The PDK used here is ASAP7 with modified .lib files: the timing, capacitance and power values were changed, while the .lef, .gds and wire RC files are unchanged. All results below are for the modified .lib, and differ from what the original PDK gives.

$ cat src/rtl/n_bit_sqrt.sv
// Iterative restoring integer square root: 2N-bit radicand -> N-bit floor(sqrt) plus N+1-bit remainder.
// Define SQRT_CHECK_EN to add the chk_err port, which re-squares each result and flags any inconsistency.
module n_bit_sqrt #(
    parameter int N = 8
) (
    input  logic           clk,
    input  logic           rst_n,
    input  logic           start,
    input  logic [2*N-1:0] radicand,
    output logic           busy,
    output logic           done,
    output logic [N-1:0]   root,
    output logic [N:0]     remainder
`ifdef SQRT_CHECK_EN
    ,
    output logic           chk_err
`endif
);

    localparam int CW = (N > 2) ? $clog2(N) : 1;
    localparam logic [CW-1:0] CNT_INIT = CW'(N - 1);

    typedef enum logic [1:0] {
        S_IDLE,
        S_CALC,
        S_DONE
    } state_t;

    state_t          r_state;
    state_t          w_state_next;
    logic [2*N-1:0]  r_sreg;
    logic [N:0]      r_rem;
    logic [N-1:0]    r_root;
    logic [CW-1:0]   r_cnt;

    logic [N+2:0]    w_rprime;
    logic [N+2:0]    w_sub;
    logic            w_ge;
    logic [N:0]      w_t;
    logic [N:0]      w_rem_next;
    logic [N-1:0]    w_root_next;
    logic            w_accept;

    // One restoring step: bring down the next two radicand bits, try subtracting {root, 01}.
    assign w_rprime    = {r_rem, r_sreg[2*N-1 -: 2]};
    assign w_sub       = {1'b0, r_root, 2'b01};
    assign w_ge        = (w_rprime >= w_sub);
    assign w_t         = w_rprime[N:0] - w_sub[N:0];
    assign w_rem_next  = w_ge ? w_t : w_rprime[N:0];
    assign w_root_next = {r_root[N-2:0], w_ge};

    assign w_accept = start && (r_state != S_CALC);

    // NOTE: every register uses non-blocking assignment so all flops update from pre-edge values.
    always_ff @(posedge clk or negedge rst_n) begin
        if (!rst_n) begin
            r_state <= S_IDLE;
        end else begin
            r_state <= w_state_next;
        end
    end

    // NOTE: default assignment first so no path leaves the output unassigned (no latch).
    always_comb begin
        w_state_next = r_state;
        case (r_state)
            S_IDLE:  if (start) w_state_next = S_CALC;
            S_CALC:  if (r_cnt == '0) w_state_next = S_DONE;
            S_DONE:  w_state_next = start ? S_CALC : S_IDLE;
            default: w_state_next = S_IDLE;
        endcase
    end

    always_comb begin
        busy = (r_state == S_CALC);
        done = (r_state == S_DONE);
    end

`ifdef SQRT_CHECK_EN
    logic [2*N-1:0] r_cap;
    logic [2*N-1:0] w_sq;
    logic [2*N:0]   w_sum;
    logic           w_err;

    // Same N x N product the squarer computes, then add the remainder back.
    assign w_sq  = {{N{1'b0}}, w_root_next} * {{N{1'b0}}, w_root_next};
    assign w_sum = {1'b0, w_sq} + {{N{1'b0}}, w_rem_next};
    assign w_err = (w_sum != {1'b0, r_cap}) || (w_rem_next > {w_root_next, 1'b0});

    always_ff @(posedge clk or negedge rst_n) begin
        if (!rst_n) begin
            r_cap   <= '0;
            chk_err <= 1'b0;
        end else begin
            if (w_accept) begin
                r_cap <= radicand;
            end
            if ((r_state == S_CALC) && (r_cnt == '0)) begin
                chk_err <= w_err;
            end
        end
    end
`endif

    always_ff @(posedge clk or negedge rst_n) begin
        if (!rst_n) begin
            r_sreg    <= '0;
            r_rem     <= '0;
            r_root    <= '0;
            r_cnt     <= '0;
            root      <= '0;
            remainder <= '0;
        end else if (w_accept) begin
            r_sreg <= radicand;
            r_rem  <= '0;
            r_root <= '0;
            r_cnt  <= CNT_INIT;
        end else if (r_state == S_CALC) begin
            r_sreg <= r_sreg << 2;
            r_rem  <= w_rem_next;
            r_root <= w_root_next;
            if (r_cnt != '0) begin
                r_cnt <= r_cnt - CW'(1);
            end else begin
                root      <= w_root_next;
                remainder <= w_rem_next;
            end
        end
    end

endmodule

$ cat config.mk
export PLATFORM = asap7
export DESIGN_NAME = n_bit_sqrt
export DESIGN_NICKNAME = d
export VERILOG_FILES = /design/src/rtl/n_bit_sqrt.sv
export SDC_FILE = /design/constraint.sdc
export NUM_CORES = 1
export LEC_CHECK = 0
export BUFFER_PORTS_ARGS = -buffer_cell BUFx4_ASAP7_75t_R
export CORE_MARGIN = 1
export CORE_UTILIZATION = 30
export CORNER = TC
export CTS_BUF_LIST = BUFx4_ASAP7_75t_R
export CTS_CLUSTER_DIAMETER = 30
export DETAILED_ROUTE_END_ITERATION = 8
export MAX_ROUTING_LAYER = M5
export PLACE_DENSITY = 0.51
export SYNTH_ARGS = -nofsm -noshare
export SYNTH_HDL_FRONTEND = slang
export SYNTH_SLANG_ARGS = --single-unit
export TC_NLDM_LIB_FILES = /design/modified/asap7sc7p5t_AO_RVT_TT_nldm_211120.lib /design/modified/asap7sc7p5t_INVBUF_RVT_TT_nldm_220122.lib /design/modified/asap7sc7p5t_OA_RVT_TT_nldm_211120.lib /design/modified/asap7sc7p5t_SIMPLE_RVT_TT_nldm_211120.lib /design/modified/asap7sc7p5t_SEQ_RVT_TT_nldm_220123.lib
$ cat constraint.sdc
# times in ps, capacitances in fF
create_clock -name clk -period 1640 [get_ports clk]
set_input_delay 246 -clock clk [delete_from_list [all_inputs] [get_ports clk]]
set_output_delay 246 -clock clk [all_outputs]
set_load 2 [all_outputs]
$ cat asap7_excerpts/config.mk
# From asap7/config.mk (excerpt)
# The design's config.mk overrides what is set with ?=.
export DONT_USE_CELLS          = *x1p*_ASAP7* *xp*_ASAP7*
export DONT_USE_CELLS          += SDF* ICG*
export IO_PLACER_H             ?= M4
export IO_PLACER_V             ?= M5
export PLACE_DENSITY ?= 0.60
export MIN_ROUTING_LAYER       ?= M2
export MIN_CLK_ROUTING_LAYER   ?= M4
export MAX_ROUTING_LAYER       ?= M7
$ cat asap7_excerpts/tech.lef
# From asap7/lef/asap7_tech_1x_201209.lef (excerpt)
LAYER M1
  TYPE ROUTING ;
  DIRECTION VERTICAL ;
  PITCH 0.036 ;
  WIDTH 0.018 ;
END M1
LAYER M2
  TYPE ROUTING ;
  DIRECTION HORIZONTAL ;
  WIDTH 0.018 ;
  PITCH 0.045 0.036 ;
END M2
LAYER M3
  TYPE ROUTING ;
  DIRECTION VERTICAL ;
  PITCH 0.036 ;
  WIDTH 0.018 ;
END M3
LAYER M4
  TYPE ROUTING ;
  DIRECTION HORIZONTAL ;
  PITCH 0.048 ;
  WIDTH 0.024 ;
END M4
LAYER M5
  TYPE ROUTING ;
  DIRECTION VERTICAL ;
  PITCH 0.048 ;
  WIDTH 0.024 ;
END M5
LAYER M6
  TYPE ROUTING ;
  DIRECTION HORIZONTAL ;
  PITCH 0.064 ;
  WIDTH 0.032 ;
END M6
LAYER M7
  TYPE ROUTING ;
  DIRECTION VERTICAL ;
  PITCH 0.064 ;
  WIDTH 0.032 ;
  TYPE ROUTING ;
  DIRECTION VERTICAL ;
END M7
# From asap7/lef/asap7sc7p5t_28_R_1x_220121a.lef (excerpt)
SITE asap7sc7p5t
  CLASS CORE ;
  SIZE 0.054 BY 0.270 ;
END asap7sc7p5t
$ cat asap7_excerpts/setRC.tcl
# From asap7/setRC.tcl (excerpt)
# kohm/um and fF/um, for estimates until the routed wires are extracted.
set_layer_rc -layer M2 -resistance 4.62311E-02 -capacitance 1.84542E-01
set_layer_rc -layer M3 -resistance 3.63251E-02 -capacitance 1.53955E-01
set_layer_rc -layer M4 -resistance 2.03083E-02 -capacitance 1.89434E-01
set_layer_rc -layer M5 -resistance 1.93005E-02 -capacitance 1.71593E-01
set_layer_rc -layer M6 -resistance 1.18619E-02 -capacitance 1.76146E-01
set_layer_rc -layer M7 -resistance 1.25311E-02 -capacitance 1.47030E-01
set_wire_rc -signal -resistance 3.23151E-02 -capacitance 1.73323E-01
set_wire_rc -clock -resistance 5.13971E-02 -capacitance 1.44549E-01
$ cat asap7_excerpts/modified/cells.lib
/* modified .lib: these are not the original PDK's values */
/* Excerpt of the modified library that the flow read. It holds, for a selection of cell families,
   the type with the most total area after synthesis of run 1. Some cells of the worst setup path
   after synthesis of run 1 are included. Delay tables are given for some arcs of that path, cut to
   the rows and columns near its slews and loads. The other tables are samples, cut to their first
   index points. All files have the units and conditions of the first. Everything else is left out.
   */
/* /design/modified/asap7sc7p5t_AO_RVT_TT_nldm_211120.lib (modified) */
library (asap7sc7p5t_AO_RVT_TT_nldm_211120) {
  delay_model : table_lookup;
  capacitive_load_unit (1,ff);
  leakage_power_unit : "1pW";
  time_unit : "1ps";
  voltage_unit : "1V";
  input_threshold_pct_fall : 50;
  input_threshold_pct_rise : 50;
  nom_voltage : 0.7;
  output_threshold_pct_fall : 50;
  output_threshold_pct_rise : 50;
  slew_lower_threshold_pct_fall : 10;
  slew_lower_threshold_pct_rise : 10;
  slew_upper_threshold_pct_fall : 90;
  slew_upper_threshold_pct_rise : 90;
  lu_table_template (delay_template_7x7_x1) {
    variable_1 : input_net_transition;
    variable_2 : total_output_net_capacitance;
  }
  cell (AOI21x1_ASAP7_75t_R) {
    area : 0.11664;
    leakage_power () {
      value : 143.464;
    }
    pin (Y) {
      direction : output;
      function : "(!A1 * !B) + (!A2 * !B)";
      max_capacitance : 23.04;
      timing () {
        related_pin : "A1";
        timing_sense : negative_unate;
        timing_type : combinational;
        cell_rise (delay_template_7x7_x1) {
          index_1 ("5, 10, 20");
          index_2 ("0.36, 0.72, 1.44");
          values ( \
            "15.9545, 18.9382, 24.6714", \
            "18.3898, 21.3452, 27.1127", \
            "22.0235, 25.5812, 31.9904" \
          );
        }
      }
    }
    pin (A1) {
      direction : input;
      capacitance : 1.07914;
      rise_capacitance : 1.06587;
      fall_capacitance : 1.07914;
    }
    pin (A2) {
      direction : input;
      capacitance : 0.93439;
      rise_capacitance : 0.93439;
      fall_capacitance : 0.933591;
    }
    pin (B) {
      direction : input;
      capacitance : 1.10034;
      rise_capacitance : 1.10034;
      fall_capacitance : 1.09843;
    }
  }
}
/* /design/modified/asap7sc7p5t_INVBUF_RVT_TT_nldm_220122.lib (modified) */
library (asap7sc7p5t_INVBUF_RVT_TT_nldm_211120) {
  lu_table_template (delay_template_7x7_x1) {
    variable_1 : input_net_transition;
    variable_2 : total_output_net_capacitance;
  }
  cell (BUFx2_ASAP7_75t_R) {
    area : 0.0729;
    leakage_power () {
      value : 133.697;
    }
    pin (Y) {
      direction : output;
      function : "A";
      max_capacitance : 92.16;
      timing () {
        related_pin : "A";
        timing_sense : positive_unate;
        timing_type : combinational;
        cell_fall (delay_template_7x7_x1) {
          index_1 ("20, 40, 80");
          index_2 ("5.76, 11.52");
          values ( \
            "49.9442, 65.2021", \
            "60.3809, 75.5405", \
            "75.0372, 90.3605" \
          );
        }
      }
    }
    pin (A) {
      direction : input;
      capacitance : 0.603735;
      rise_capacitance : 0.603735;
      fall_capacitance : 0.60368;
    }
  }
  cell (INVx1_ASAP7_75t_R) {
    area : 0.04374;
    leakage_power () {
      value : 33.2532;
    }
    pin (Y) {
      direction : output;
      function : "!A";
      max_capacitance : 46.08;
      timing () {
        related_pin : "A";
        timing_sense : negative_unate;
        timing_type : combinational;
        cell_fall (delay_template_7x7_x1) {
          index_1 ("20, 40, 80, 160");
          index_2 ("0.72, 1.44, 2.88, 5.76");
          values ( \
            "10.9146, 14.4442, 19.8738, 29.9128", \
            "14.3305, 19.2484, 26.5499, 37.8529", \
            "18.7461, 25.6153, 35.8523, 50.9139", \
            "24.32, 33.738, 47.9147, 68.8266" \
          );
        }
      }
    }
    pin (A) {
      direction : input;
      capacitance : 0.557935;
      rise_capacitance : 0.557935;
      fall_capacitance : 0.557682;
    }
  }
}
/* /design/modified/asap7sc7p5t_OA_RVT_TT_nldm_211120.lib (modified) */
library (asap7sc7p5t_OA_RVT_TT_nldm_211120) {
  lu_table_template (delay_template_7x7_x1) {
    variable_1 : input_net_transition;
    variable_2 : total_output_net_capacitance;
  }
  power_lut_template (power_template_7x7_x1) {
    variable_1 : input_transition_time;
    variable_2 : total_output_net_capacitance;
  }
  cell (OA211x2_ASAP7_75t_R) {
    area : 0.11664;
    leakage_power () {
      value : 153.693;
    }
    pin (Y) {
      direction : output;
      function : "(A1 * B * C) + (A2 * B * C)";
      max_capacitance : 92.16;
      timing () {
        related_pin : "A1";
        timing_sense : positive_unate;
        timing_type : combinational;
        cell_rise (delay_template_7x7_x1) {
          index_1 ("5, 10");
          index_2 ("1.44, 2.88");
          values ( \
            "30.2171, 35.026", \
            "31.8355, 36.6504" \
          );
        }
      }
      internal_power () {
        related_pin : "C";
        when : "(!A1 * A2 * B)";
        rise_power (power_template_7x7_x1) {
          index_1 ("5, 10");
          index_2 ("1.44, 2.88, 5.76");
          values ( \
            "0.22259, 0.229902, 0.239243", \
            "0.220259, 0.227735, 0.237718" \
          );
        }
      }
    }
    pin (A1) {
      direction : input;
      capacitance : 0.58571;
      rise_capacitance : 0.579748;
      fall_capacitance : 0.58571;
    }
    pin (A2) {
      direction : input;
      capacitance : 0.62029;
      rise_capacitance : 0.619981;
      fall_capacitance : 0.62029;
    }
    pin (B) {
      direction : input;
      capacitance : 0.472574;
      rise_capacitance : 0.472574;
      fall_capacitance : 0.465059;
    }
    pin (C) {
      direction : input;
      capacitance : 0.485345;
      rise_capacitance : 0.485345;
      fall_capacitance : 0.475027;
    }
  }
}
/* /design/modified/asap7sc7p5t_SIMPLE_RVT_TT_nldm_211120.lib (modified) */
library (asap7sc7p5t_SIMPLE_RVT_TT_nldm_211120) {
  lu_table_template (delay_template_7x7_x1) {
    variable_1 : input_net_transition;
    variable_2 : total_output_net_capacitance;
  }
  power_lut_template (power_template_7x7_x1) {
    variable_1 : input_transition_time;
    variable_2 : total_output_net_capacitance;
  }
  cell (AND2x2_ASAP7_75t_R) {
    area : 0.08748;
    leakage_power () {
      value : 205.207;
    }
    pin (Y) {
      direction : output;
      function : "(A * B)";
      max_capacitance : 92.16;
      timing () {
        related_pin : "A";
        timing_sense : positive_unate;
        timing_type : combinational;
        cell_rise (delay_template_7x7_x1) {
          index_1 ("5, 10, 20");
          index_2 ("1.44, 2.88, 5.76");
          values ( \
            "21.3875, 25.3314, 32.1834", \
            "22.7207, 26.6527, 33.5311", \
            "25.2616, 29.1868, 36.0477" \
          );
        }
      }
    }
    pin (A) {
      direction : input;
      capacitance : 0.536492;
      rise_capacitance : 0.536492;
      fall_capacitance : 0.521814;
    }
    pin (B) {
      direction : input;
      capacitance : 0.584217;
      rise_capacitance : 0.583888;
      fall_capacitance : 0.584217;
    }
  }
  cell (FAx1_ASAP7_75t_R) {
    area : 0.20412;
    leakage_power () {
      value : 148.532;
    }
    pin (CON) {
      direction : output;
      function : "(!A * !B) + (!A * !CI) + (!B * !CI)";
      max_capacitance : 46.08;
      timing () {
        related_pin : "A";
        timing_sense : negative_unate;
        timing_type : combinational;
        cell_rise (delay_template_7x7_x1) {
          index_1 ("5, 10, 20");
          index_2 ("0.72, 1.44");
          values ( \
            "25.4524, 32.9187", \
            "27.5725, 35.1101", \
            "31.3661, 38.8943" \
          );
        }
      }
    }
    pin (SN) {
      direction : output;
      function : "(A * B * !CI) + (A * !B * CI) + (!A * B * CI) + (!A * !B * !CI)";
      max_capacitance : 46.08;
    }
    pin (A) {
      direction : input;
      capacitance : 1.73561;
      rise_capacitance : 1.73213;
      fall_capacitance : 1.73561;
    }
    pin (B) {
      direction : input;
      capacitance : 1.89687;
      rise_capacitance : 1.89607;
      fall_capacitance : 1.89687;
    }
    pin (CI) {
      direction : input;
      capacitance : 1.41974;
      rise_capacitance : 1.41768;
      fall_capacitance : 1.41974;
    }
  }
  cell (NAND2x1_ASAP7_75t_R) {
    area : 0.08748;
    leakage_power () {
      value : 122.256;
    }
    pin (Y) {
      direction : output;
      function : "(!A) + (!B)";
      max_capacitance : 46.08;
      timing () {
        related_pin : "A";
        timing_sense : negative_unate;
        timing_type : combinational;
        cell_rise (delay_template_7x7_x1) {
          index_1 ("20, 40, 80");
          index_2 ("1.44, 2.88, 5.76, 11.52");
          values ( \
            "30.3823, 39.8327, 58.4133, 95.3918", \
            "41.0189, 52.0752, 70.829, 107.4", \
            "56.453, 71.2024, 94.522, 132.236" \
          );
        }
      }
      internal_power () {
        related_pin : "B";
        rise_power (power_template_7x7_x1) {
          index_1 ("5, 10, 20");
          index_2 ("0.72, 1.44");
          values ( \
            "0.263697, 0.274187", \
            "0.253323, 0.261542", \
            "0.243061, 0.249314" \
          );
        }
      }
    }
    pin (A) {
      direction : input;
      capacitance : 1.26743;
      rise_capacitance : 1.26743;
      fall_capacitance : 1.22108;
    }
    pin (B) {
      direction : input;
      capacitance : 1.26762;
      rise_capacitance : 1.26572;
      fall_capacitance : 1.26762;
    }
  }
  cell (NOR2x1_ASAP7_75t_R) {
    area : 0.08748;
    leakage_power () {
      value : 60.7265;
    }
    pin (Y) {
      direction : output;
      function : "(!A * !B)";
      max_capacitance : 46.08;
      timing () {
        related_pin : "A";
        timing_sense : negative_unate;
        timing_type : combinational;
        cell_rise (delay_template_7x7_x1) {
          index_1 ("5, 10");
          index_2 ("0.72, 1.44, 2.88");
          values ( \
            "12.06, 15.7057, 22.8878", \
            "14.0138, 17.6883, 24.9077" \
          );
        }
      }
    }
    pin (A) {
      direction : input;
      capacitance : 1.23167;
      rise_capacitance : 1.1854;
      fall_capacitance : 1.23167;
    }
    pin (B) {
      direction : input;
      capacitance : 1.25113;
      rise_capacitance : 1.25113;
      fall_capacitance : 1.24809;
    }
  }
  cell (OR2x2_ASAP7_75t_R) {
    area : 0.08748;
    leakage_power () {
      value : 132.164;
    }
    pin (Y) {
      direction : output;
      function : "(A) + (B)";
      max_capacitance : 92.16;
      timing () {
        related_pin : "A";
        timing_sense : positive_unate;
        timing_type : combinational;
        cell_rise (delay_template_7x7_x1) {
          index_1 ("5, 10, 20");
          index_2 ("1.44, 2.88, 5.76");
          values ( \
            "35.6981, 42.2074, 53.8517", \
            "39.1019, 45.6419, 57.2916", \
            "45.599, 52.0546, 63.6995" \
          );
        }
      }
    }
    pin (A) {
      direction : input;
      capacitance : 0.552322;
      rise_capacitance : 0.540049;
      fall_capacitance : 0.552322;
    }
    pin (B) {
      direction : input;
      capacitance : 0.567633;
      rise_capacitance : 0.567633;
      fall_capacitance : 0.566319;
    }
  }
  cell (TIEHIx1_ASAP7_75t_R) {
    area : 0.04374;
    leakage_power () {
      value : 1.13111;
    }
    pin (H) {
      direction : output;
      function : "1";
    }
  }
  cell (XNOR2x2_ASAP7_75t_R) {
    area : 0.16038;
    leakage_power () {
      value : 257.825;
    }
    pin (Y) {
      direction : output;
      function : "(A * B) + (!A * !B)";
      max_capacitance : 92.16;
      timing () {
        related_pin : "A";
        timing_sense : positive_unate;
        timing_type : combinational;
        when : "B";
        cell_rise (delay_template_7x7_x1) {
          index_1 ("5, 10");
          index_2 ("1.44, 2.88, 5.76");
          values ( \
            "25.0254, 29.2488, 36.5017", \
            "26.3449, 30.5677, 37.8221" \
          );
        }
      }
    }
    pin (A) {
      direction : input;
      capacitance : 1.08937;
      rise_capacitance : 1.0846;
      fall_capacitance : 1.08937;
    }
    pin (B) {
      direction : input;
      capacitance : 1.05319;
      rise_capacitance : 1.05319;
      fall_capacitance : 0.936062;
    }
  }
}
/* /design/modified/asap7sc7p5t_SEQ_RVT_TT_nldm_220123.lib (modified) */
library (asap7sc7p5t_SEQ_RVT_TT_nldm_220123) {
  lu_table_template (delay_template_7x7) {
    variable_1 : input_net_transition;
    variable_2 : total_output_net_capacitance;
  }
  power_lut_template (passive_power_template_7x1) {
    variable_1 : input_transition_time;
  }
  cell (DFFASRHQNx1_ASAP7_75t_R) {
    area : 0.37908;
    leakage_power () {
      value : 340.495;
    }
    pin (QN) {
      direction : output;
      function : "IQN";
      max_capacitance : 46.08;
      timing () {
        related_pin : "CLK";
        timing_sense : non_unate;
        timing_type : rising_edge;
        cell_rise (delay_template_7x7) {
          index_1 ("5, 10, 20");
          index_2 ("1.44, 2.88, 5.76");
          values ( \
            "98.2623, 113.103, 137.649", \
            "101.26, 116.111, 140.659", \
            "107.129, 121.963, 146.503" \
          );
        }
      }
    }
    pin (CLK) {
      direction : input;
      capacitance : 0.398093;
      rise_capacitance : 0.398093;
      fall_capacitance : 0.396543;
      internal_power () {
        when : "(!D * !RESETN * !SETN * !QN)";
        rise_power (passive_power_template_7x1) {
          index_1 ("5, 10");
          values ( \
            "0.357799, 0.353905" \
          );
        }
      }
    }
    pin (D) {
      direction : input;
      capacitance : 0.483044;
      rise_capacitance : 0.483044;
      fall_capacitance : 0.480529;
    }
    pin (RESETN) {
      direction : input;
      capacitance : 0.636219;
      rise_capacitance : 0.636219;
      fall_capacitance : 0.634099;
    }
    pin (SETN) {
      direction : input;
      capacitance : 0.928327;
      rise_capacitance : 0.926426;
      fall_capacitance : 0.928327;
    }
    ff (IQN,IQNN) {
      clear : "!SETN";
      clocked_on : "CLK";
      next_state : "!D";
      preset : "!RESETN";
    }
  }
}
# results with the modified .lib
* Use of the excerpt's cells after synthesis of run 1
** Instances and area
- DFFASRHQNx1 :: number 55, area 20.849 um2
- NAND2x1 :: number 32, area 2.799 um2
- OA211x2 :: number 20, area 2.333 um2
- AOI21x1 :: number 19, area 2.216 um2
- INVx1 :: number 35, area 1.531 um2
- BUFx2 :: number 19, area 1.385 um2
- XNOR2x2 :: number 8, area 1.283 um2
- AND2x2 :: number 10, area 0.875 um2
- NOR2x1 :: number 7, area 0.612 um2
- FAx1 :: number 2, area 0.408 um2
- OR2x2 :: number 2, area 0.175 um2
- TIEHIx1 :: number 1, area 0.044 um2
- types not in the excerpt (22) :: number 82, area 9.842 um2
- all cells :: number 292, area 44.352 um2

* Worst setup path after synthesis of run 1, arc by arc
OpenSTA, ideal clock, no wires.
** Launch
- Path type :: reg-to-output
- Clock arrival at the launching flip-flop :: 0.0 ps
** Arc by arc
- DFFASRHQNx1 :: timing arc CLK to QN, transitions rise to rise, input transition 0.0 ps, load 1.74 fF, arc delay 98.3 ps
- INVx1 :: timing arc A to Y, transitions rise to fall, input transition 50.5 ps, load 1.82 fF, arc delay 23.1 ps
- NAND2x1 :: timing arc A to Y, transitions fall to rise, input transition 25.7 ps, load 5.49 fF, arc delay 60.2 ps
- INVx1 :: timing arc A to Y, transitions rise to fall, input transition 94.9 ps, load 3.42 fF, arc delay 41.2 ps
- BUFx2 :: timing arc A to Y, transitions fall to fall, input transition 47.0 ps, load 7.88 fF, arc delay 68.5 ps
- BUFx2 :: timing arc A to Y, transitions fall to fall, input transition 48.8 ps, load 10.40 fF, arc delay 75.9 ps
** At the end point
- Data arrival time :: 367.2 ps
- Required time :: 1394.0 ps
- Slack :: 1026.8 ps

# results with the modified .lib
==> results of run 1 <==
## final cells by class
| class | instances | area, um2 | area share (%) |
|---|---|---|---|
| Inverter | 37 | 1.65 | 3.17 |
| Tap cell | 88 | 2.57 | 4.94 |
| Clock inverter | 1 | 0.0437 | 0.0843 |
| Multi-Input combinational cell | 174 | 19.7 | 38.0 |
| Tie cell | 55 | 2.41 | 4.63 |
| Timing Repair Buffer | 39 | 3.95 | 7.61 |
| Clock buffer | 7 | 0.714 | 1.38 |
| Sequential cell | 55 | 20.8 | 40.2 |
## sequential cells by signal, indices dropped and copies added, names as in the netlist
register	count
r_sreg	16
r_rem	9
remainder	9
r_root	8
root	8
r_cnt	3
r_state	2
## how the worst max path moves through the flow
| stage | from | endpoint | slack [ps] |
|---|---|---|---|
| after floorplan | r_state[0] | busy | 1027 |
| after global placement | r_state[0] | busy | 1007 |
| after CTS | r_state[0] | busy | 877 |
| after detailed placement | r_state[0] | busy | 1001 |
| after global routing | r_state[1] | busy | 854 |
| final | r_state[1] | busy | 874 |
## logic make-up after synthesis
logic type               count (synthesis)
flip-flops                              55
AND/OR/NAND/NOR                         65
XOR/XNOR                                12
buffers and inverters                   62
other                                    1
adder cells (fa/ha/maj)                  4
AO/OA/AOI/OAI                           93
## routing by layer
layer  GRT usage (%)  up-vias  part of all wire (%)
M4              1.77       18                   7.5
M5              1.77        0                   2.8
M7                 -        -                     0
M2              12.8     1638                    41
M1                 -     1073                     -
M3              10.6      139                    49
M6                 -        0                     0
## critical path, stage by stage (launching register included)
cell	delay (ps)
DFFASRHQNx1	170
NAND2x1	59
INVx1	27
BUFx3	74
BUFx4	83
## through the flow
stage	util (%)	setup WS (ps)
floorplan	-	1027
global placement	35.6	1007
detailed placement	35.6	1001
CTS	36.1	877
global route	36.1	854
finish	36.1	874
## cell usage after synthesis, types with 2 or more instances
library cell  number  area [um2]
XNOR2x2            8        1.28
FAx1               2       0.408
OAI21x1            3       0.350
OA21x2             9       0.919
DFFASRHQNx1       55        20.8
NOR2x1             7       0.612
AOI221x1           5        1.02
AND3x1             9       0.787
OAI22x1            7        1.02
AO221x1            4       0.583
AO32x1             8       0.933
NAND2x1           32        2.80
XNOR2x1            2       0.350
AND2x2            10       0.875
INVx2              2       0.117
AO21x1            14        1.22
AOI21x1           19        2.22
OR2x2              2       0.175
OA211x2           20        2.33
INVx1             35        1.53
BUFx2             19        1.39
OR3x1              2       0.175
XOR2x2             2       0.321
AO22x1             2       0.262
BUFx6f             3       0.437
BUFx3              3       0.262
## power breakdown
group	switching [mW]	total [mW]	internal, mW	leakage [nW]
Clock	0.0113	0.0205	0.00919	0.836
Combinational	0.0750	0.159	0.0838	22.1
Sequential	0.0201	0.112	0.0919	11.5
Total	0.106	0.291	0.185	34.4
==> metrics.md, run 1 <==
| Metric | Value |
|---|---|
| Status | finished clean |
| Setup TNS | 0 ps |
| Reg clk slew, reported paths | 42 ps |
| Diode count | 0 |
| Hold Vio Cnt, Final | 0 |
| Clk sinks | 55 |
| M4 wire len | 64 um |
| Hold Path Class | flop to flop |
| Overflow after GRT | 0 |
| Syn Inst Count | 292 |
| Slew Viols, Final | 0 |
| CP required | 1394 ps |
| Simple-gate portion of the synthesized area | 13.5% |
| Fraction of registers with async set/reset | 100% |
| Worst hold stages | 1 |
| XOR/XNOR Fraction of Synth Area | 4.40% |
| Slew Limit Headroom | 40.9% |
| Power consumption | 0.291 mW |
| Placed cell area | 51.1 um2 |
| Post-CTS setup buffers | 0 |
| Routed M3 length | 417 um |
| Final setup violation count | 0 |
| Worst reg-to-reg path cell count | 6 |
| DIE HEIGHT | 14.2 um |
| Unique masters post-synth | 34 |
| I/O pin total | 38 |
| Worst path arrival time | 520 ps |
| Largest net degree at the start of global routing | 56 |
| CP Class | flop to output port |
| Wire length on M2 | 347 um |
| Longest Clk Path Bufs | 2 |
| Final period utilization | 46.7% |
| Total Wirelength | 853 um |
| Hold EP | remainder[8] |
| Routed length per placed instance | 1.87 um |
| Main synth FF type | DFFASRHQNx1 |
| Post-CTS Resized | 0 |
| RSZ-0062 raised after global routing | no |
| # hold bufs at CTS | 0 |
| Worst r2r src | r_state[1] |
| Final cell count without fillers | 456 |
| Post-Place Cells | 448 |
| Starting density of the core | 30.9% |
| Remaining routing DRC violations | 0 |
| CTS Buf Count | 5 |
| Worst hold start | remainder[8] |
| TritonCTS clock tree | done |
| Synthesized area | 44.4 um2 |
| GP Congestion | 0.562 |
| Cell Rows | 44 |
| Worst-margin pin slew | 189 ps |
| Clock Latency Late Sink | 98 ps |
| Leak pwr | 34.4 nW |
| Post-detailed-route count of antenna-violating nets | 0 |
| Yosys warning total | 1 |
| Layout Area Growth over Synthesis | 17.0% |
| Port-buffer cells | 37 |
| Max-cap violations | 0 |
| Iteration-0 DRC Markers | 79 |
| Worst IR Drop VDD | 1060 uV |
| Largest family of logic cells by synthesized area | compound AO/OA/AOI/OAI gates |
| Die W | 14.2 um |
| Fillcell total | 712 |
| Layout cell share with drive strength beyond 1 | 28.5% |
| CP max FO | 22 |
| Vias in the first global route | 2667 |
| Reg2reg end | remainder[7] |
| Htree depth | 2 |
| Die ar. | 200 um2 |
| R2R setup slack | 1005 ps |
| Setup crit end kind | output port |
| Vias after detailed routing | 2868 |
| Wire length of the first global-routing pass | 1.36 mm |
| Compound-Gate Fraction of Synth Area | 25.0% |
| Fmax | 1.31 GHz |
| Post-synthesis adder-cell area fraction | 1.55% |
| Final Cell Area | 51.9 um2 |
| Core area | 144 um2 |
| Final min period | 766 ps |
| Commonest non-fill, non-tap cells in the layout | 55 x DFFASRHQNx1, 55 x TIEHIx1, 44 x BUFx4 |
| Pwr dens | 5610 nW/um2 |
| Pre-antenna DRT Iters | 2 |
| Final Skew | 5.83 ps |
| CTS Root Buffer Type | BUFx4 |
| Worst hold slack | 94.9 ps |
| Tot GR Track Use | 7.14% |
| Via density | 6.29 |
| Post-synthesis sequential area ratio | 47.0% |
| Syn_area_per_cell | 0.152 um2 |
| CP startpoint kind | flop |
| Synthesized flop and latch total | 55 |
| Fin nets | 388 |
| Dpl hpwl | 591 um |
No activity file was read; power rests on OpenSTA's default activity.
==> run 2, diff against run 1 <==
- PLACE_DENSITY: 0.51 -> 0.53
- clock period: 1640 -> 640 ps (I/O delays scaled with it)
# results with the modified .lib
==> metrics.md, run 2 (same netlist as run 1, synthesis figures left out) <==
| Metric | Value |
|---|---|
| TritonCTS clock tree | done |
| Largest register by flop count | r_sreg |
| Die ar. | 200 um2 (unchanged) |
| # hold bufs at CTS | 0 (unchanged) |
| Routed M3 length | 423 um (+1.4%) |
| Layout cell share with drive strength beyond 1 | 31.1% (+2.5 points) |
| Setup crit end kind | output port |
| Pre-antenna DRT Iters | 3 (+1) |
| Worst Path Buf+Inv | 4 (+1) |
| Vias after detailed routing | 2894 (+0.91%) |
| Post-place setup slack | 55.3 ps (-945 ps) |
| Slowest stage delay, CP | 124 ps (-46 ps) |
| Commonest non-fill, non-tap cells in the layout | 55 x DFFASRHQNx1, 55 x TIEHIx1, 42 x BUFx4 |
| Via density | 6.18 (-1.7%) |
| CP max FO | 22 (unchanged) |
| Clock Latency Late Sink | 99 ps (about the same) |
| CP required | 544 ps (-850 ps) |
| Tot GR Track Use | 7.31% (+0.17 points) |
| Port-buffer cells | 37 (unchanged) |
| Remaining routing DRC violations | 0 (unchanged) |
| Largest regs | r_sreg: 16 flops, r_rem: 9 flops, remainder: 9 flops |
| Pwr dens | 14400 nW/um2 (+160%) |
| Slew Limit Headroom | 41.2% (+0.31 points) |
| DIE HEIGHT | 14.2 um (unchanged) |
| Wire length of the first global-routing pass | 1.40 mm (+2.9%) |
| Worst path cell trace | INVx1 -> NAND2x1 -> INVx1 -> BUFx4f -> BUFx4 |
| Iteration-0 DRC Markers | 55 (-30%) |
| RSZ-0062 raised after global routing | no |
| Total Wirelength | 871 um (+2.1%) |
| Routed length per placed instance | 1.86 um (-0.51%) |
| Wire length on M2 | 385 um (+11%) |
| Layout Area Growth over Synthesis | 19.4% |
| Worst IR Drop VDD | 2390 uV (+130%) |
| Final WS setup | 29.4 ps (-845 ps) |
| Most common cell on crit path | INVx1 |
| Die W | 14.2 um (unchanged) |
| Hold Path Class | input port to async pin |
| Clk sinks | 55 (unchanged) |
| Hold Vio Cnt, Final | 0 (unchanged) |
| Final period utilization | 95.4% |
| Htree depth | 2 (unchanged) |
| Status | finished clean |
| CP max-delay cell | DFFASRHQNx1 |
| CP startpoint kind | flop |
| Overflow after GRT | 0 (unchanged) |
| Final setup violation count | 0 (unchanged) |
| Largest net degree at the start of global routing | 56 (unchanged) |
| Cell Rows | 44 (unchanged) |
| Setup TNS | 0 ps (unchanged) |
| Post-CTS setup buffers | 0 (unchanged) |
| Fmax | 1.64 GHz |
| Final Skew | 6.28 ps (+0.450 ps) |
| Post-detailed-route count of antenna-violating nets | 0 (unchanged) |
| Max-cap violations | 0 (unchanged) |
| Post-CTS Resized | 0 (unchanged) |
| CTS Root Buffer Type | BUFx4 |
| Worst path arrival time | 515 ps (-5 ps) |
| CP Class | flop to output port |
| Max reg flops | 16 (unchanged) |
| Leak pwr | 36.0 nW (+4.6%) |
| Final min period | 611 ps |
| Top cell family by delay on the critical path | buffers and inverters |
| M4 wire len | 45 um (-30%) |
| I/O pin total | 38 (unchanged) |
| Dpl hpwl | 600 um (+1.5%) |
| Worst-margin pin slew | 188 ps (-0.992 ps) |
| Starting density of the core | 30.9% (unchanged) |
| Reg clk slew, reported paths | 45 ps (+2 ps) |
| CTS Buf Count | 5 (unchanged) |
| Diode count | 0 (unchanged) |
| Vias in the first global route | 2754 (+3.3%) |
| Core area | 144 um2 (unchanged) |
| Fin nets | 400 (+3.1%) |
| GP Congestion | 0.552 (-1.9%) |
| Longest Clk Path Bufs | 2 (unchanged) |
| Slew Viols, Final | 0 (unchanged) |
run 2: routing by layer:
metal / GRT usage (%) / part of all wire [%]
M7: - / 0
M6: - / 0
M5: 1.64 / 2.0
M4: 1.67 / 5.2
M3: 11.0 / 49
M2: 13.2 / 44
run 2: final cells by class:
| class | count | area, um2 |
|---|---|---|
| clock buffers | 5 | 0.510 |
| clock inverters | 3 | 0.233 |
| fillers | 727 | 90.7 |
| inverters | 37 | 1.65 |
| multi-input cells | 174 | 19.7 |
| flip-flops and latches | 55 | 20.8 |
| well taps | 88 | 2.57 |
| tie cells | 55 | 2.41 |
| repair buffers | 51 | 5.03 |
run 2: worst paths after layout:
| path | start | to | slack, ps | cells after the start |
|---|---|---|---|---|
| max | r_state[0] | busy | 29 | 5 |
| min | rst_n | root[2] | 2 | 1 |
| max reg2reg | r_sreg[15] | r_rem[6] | 46 | 10 |
| min reg2reg | remainder[8] | remainder[8] | 96 | 1 |
| max in group asynchronous | rst_n | r_sreg[6] | 579 | 1 |
| min in group clk | radicand[1] | r_sreg[1] | 29 | 2 |
run 2: stage by stage:
step	utilization, %	hold WS (ps)	instance area (um2)	power (mW)	cells
floorplan	-	59.2	46.7	0.652	346
global placement	36.3	98.1	52.2	0.716	460
detailed placement	36.3	98.8	52.2	0.717	460
CTS	36.8	6.42	52.9	0.765	468
global route	36.9	5.46	53.0	0.791	468
finish	36.9	2.16	53.0	0.761	468
run 2: power by group:
group	internal [mW]	switching (mW)
logic	0.228	0.204
clock network	0.0197	0.0312
registers	0.235	0.0430
total	0.483	0.278
run 2: worst register-to-register path: cells and delay by family (launching register included):
family	cells	stage delay (ps)
buffers and inverters	1	25
adders and majority gates	2	83
and+or+nand+nor	1	42
AOI/OAI and AO/OA	5	231
DFF	1	134
xor gates and xnor gates	1	48
==> run 3, diff against run 2 <==
- PLACE_DENSITY: 0.53 -> 0.61
- clock period: 640 -> 560 ps (I/O delays scaled with it)
# results with the modified .lib
==> metrics.md, run 3 (same netlist as run 1, synthesis figures left out) <==
| Metric | Value |
|---|---|
| Cell Rows | 44 (unchanged) |
| Fmax | 1.78 GHz |
| Tot GR Track Use | 7.03% (-0.28 points) |
| Placed cell area | 52.6 um2 (+0.78%) |
| Overflow after GRT | 0 (unchanged) |
| Wire length on M2 | 327 um (-15%) |
| Largest regs | r_sreg: 16 flops, r_rem: 9 flops, remainder: 9 flops |
| Post-detailed-route count of antenna-violating nets | 0 (unchanged) |
| Busiest layer in global routing | M2 |
| Routed M3 length | 432 um (+2.1%) |
| Dpl hpwl | 617 um (+2.8%) |
| Clk pwr share | 6.1% (-0.6 points) |
| TritonCTS clock tree | done |
| Clock Latency Late Sink | 96 ps (-3 ps) |
| Max reg flops | 16 (unchanged) |
| Via density | 6.15 (-0.62%) |
| Sw Ratio | 35.7% (-0.80 points) |
| Worst path cell trace | AND2x2 -> FAx1 -> INVx1 -> FAx1 -> AO21x1 -> AO22x2 -> XNOR2x2 -> AOI21x1 -> AO21x1 -> AO32x1 |
| Vias in the first global route | 2874 (+4.4%) |
| Leak pwr | 37.8 nW (+4.9%) |
| Post-place setup slack | -2.91 ps (-58.2 ps) |
| Worst IR Drop VDD | 3670 uV (+54%) |
| Worst path arrival time | 626 ps (+111 ps) |
| CP Class | flop to flop |
| Commonest non-fill, non-tap cells in the layout | 55 x DFFASRHQNx1, 55 x TIEHIx1, 42 x BUFx4 |
| Layout cell share with drive strength beyond 1 | 33.8% (+2.8 points) |
| Fillcell total | 703 (-3.3%) |
| Comb pwr share | 58.5% (+1.7 points) |
| Total Wirelength | 836 um (-4.0%) |
| Final period utilization | 100% |
| Die W | 14.2 um (unchanged) |
| Failing checks | setup timing |
| M4 Use GR | 1.51% (-0.16 points) |
| DIE HEIGHT | 14.2 um (unchanged) |
| Final Skew | 6.64 ps (+0.359 ps) |
| Register area | 20.8 um2 (unchanged) |
| M4 wire len | 62 um (+38%) |
| Starting density of the core | 30.9% (unchanged) |
| CTS Buf Count | 5 (unchanged) |
| Final WS setup | -0.861 ps (-30.3 ps) |
| Final min period | 561 ps |
| Layout Area Growth over Synthesis | 22.2% |
| Iteration-0 DRC Markers | 98 (+78%) |
| Slew Limit Headroom | 40.2% (-1.0 points) |
| Final setup violation count | 1 (+1) |
| Finished Core Util | 37.7% (+0.86 points) |
| Slew Viols, Final | 0 (unchanged) |
| Status | finished with violations |
| Hold Vio Cnt, Final | 0 (unchanged) |
| GP Congestion | 0.559 (+1.3%) |
| Htree depth | 2 (unchanged) |
| Routed length per placed instance | 1.74 um (-6.6%) |
| Internal | 0.576 mW (+19%) |
| Pre-antenna DRT Iters | 4 (+1) |
| Setup crit end kind | flop |
| Core area | 144 um2 (unchanged) |
| GRT M3 Usage | 11.0% (+0.016 points) |
| Largest register by flop count | r_sreg |
| Pwr dens | 16500 nW/um2 (+15%) |
| Die ar. | 200 um2 (unchanged) |
| Longest Clk Path Bufs | 2 (unchanged) |
| CP required | 625 ps (+81 ps) |
| Vias after detailed routing | 2956 (+2.1%) |
| Port-buffer cells | 37 (unchanged) |
| Fin nets | 413 (+3.3%) |
| Final Cell Area | 54.2 um2 (+2.3%) |
| CTS Root Buffer Type | BUFx4 |
| Top cell family by delay on the critical path | compound AO/OA/AOI/OAI gates |
| Largest net degree at the start of global routing | 56 (unchanged) |
| Flop pwr share | 35.4% (-1.2 points) |
| Area of the multi-input gates | 19.9 um2 (+0.67%) |
| Setup TNS | -0.861 ps (-0.861 ps) |
| Reg clk slew, reported paths | 42 ps (-3 ps) |
| Worst-margin pin slew | 191 ps (+3.22 ps) |
| Slowest stage delay, CP | 119 ps (-5 ps) |
| RSZ-0062 raised after global routing | yes |
| Worst hold slack | 19.7 ps (+17.5 ps) |
| I/O pin total | 38 (unchanged) |
| Wire length of the first global-routing pass | 1.38 mm (-1.6%) |
| Hold Path Class | input port to async pin |
| Switch Pwr | 0.320 mW (+15%) |
| CP max-delay cell | DFFASRHQNx1 |
| Max-cap violations | 0 (unchanged) |
| GR Util M2 | 12.6% (-0.57 points) |
| Clk sinks | 55 (unchanged) |
| Worst Path Buf+Inv | 1 (-3) |
| CP max FO | 2 (-91%) |
| Diode count | 0 (unchanged) |
| Remaining routing DRC violations | 0 (unchanged) |
| CP startpoint kind | flop |
==> run 3: final timing paths <==
check,start,to,slack (ps),cells after the start
worst min register to register,remainder[8],remainder[8],96,1
worst max-delay path,r_sreg[15],r_rem[6],-0.9,10
worst max register to register,r_sreg[15],r_rem[6],-0.9,10
max in group asynchronous,rst_n,r_root[3],481,2
worst min-delay path,rst_n,remainder[7],20,2
min in group clk,radicand[0],r_sreg[0],20,2
==> run 3: layout make-up <==
| class | instances | share of cell area (%) |
|---|---|---|
| clock buffers | 5 | 0.941 |
| clock inverters | 3 | 0.350 |
| inverters | 37 | 3.09 |
| multi-input cells | 174 | 36.6 |
| flip-flops and latches | 55 | 38.5 |
| well taps | 88 | 4.73 |
| tie cells | 55 | 4.44 |
| repair buffers | 64 | 11.4 |
==> run 3: what timing repair did <==
action,in CTS,in global routing
hold buffers,1,0
hold endpoints to repair,6,0
resized for setup,1,4
pin swaps,2,7
endpoints found under the setup margin,1,7
setup buffers,2,6
==> run 3: power groups by stage <==
| stage | combinational, mW | clock (mW) | sequential [mW] |
|---|---|---|---|
| 3_5_place_dp | 0.500 | 0 | 0.324 |
| 6_report | 0.524 | 0.0548 | 0.317 |
| 4_1_cts | 0.512 | 0.0564 | 0.318 |
| 3_3_place_gp | 0.498 | 0 | 0.324 |
| 2_1_floorplan | 0.427 | 0 | 0.319 |
| 5_1_grt | 0.548 | 0.0600 | 0.321 |
==> run 3: layer usage <==
metal / vias up / part of all wire, %
M6: 0 / 0
M7: - / 0
M2: 1665 / 39
M3: 146 / 52
M1: 1124 / -
M5: 0 / 1.7
M4: 21 / 7.4
==> run 3: worst reg2reg max path: stages (launching register included) <==
cell and delay (ps):
DFFASRHQNx1 119, AND2x2 37, FAx1 37, INVx1 24, FAx1 41, AO21x1 57
AO22x2 51, XNOR2x2 45, AOI21x1 27, AO21x1 43, AO32x1 49
==> run 3: stage by stage <==
stage          instances  power [mW]
6_report             481       0.896
4_1_cts              475       0.887
2_1_floorplan        346       0.746
3_5_place_dp         464       0.825
3_3_place_gp         464       0.821
5_1_grt              481       0.929
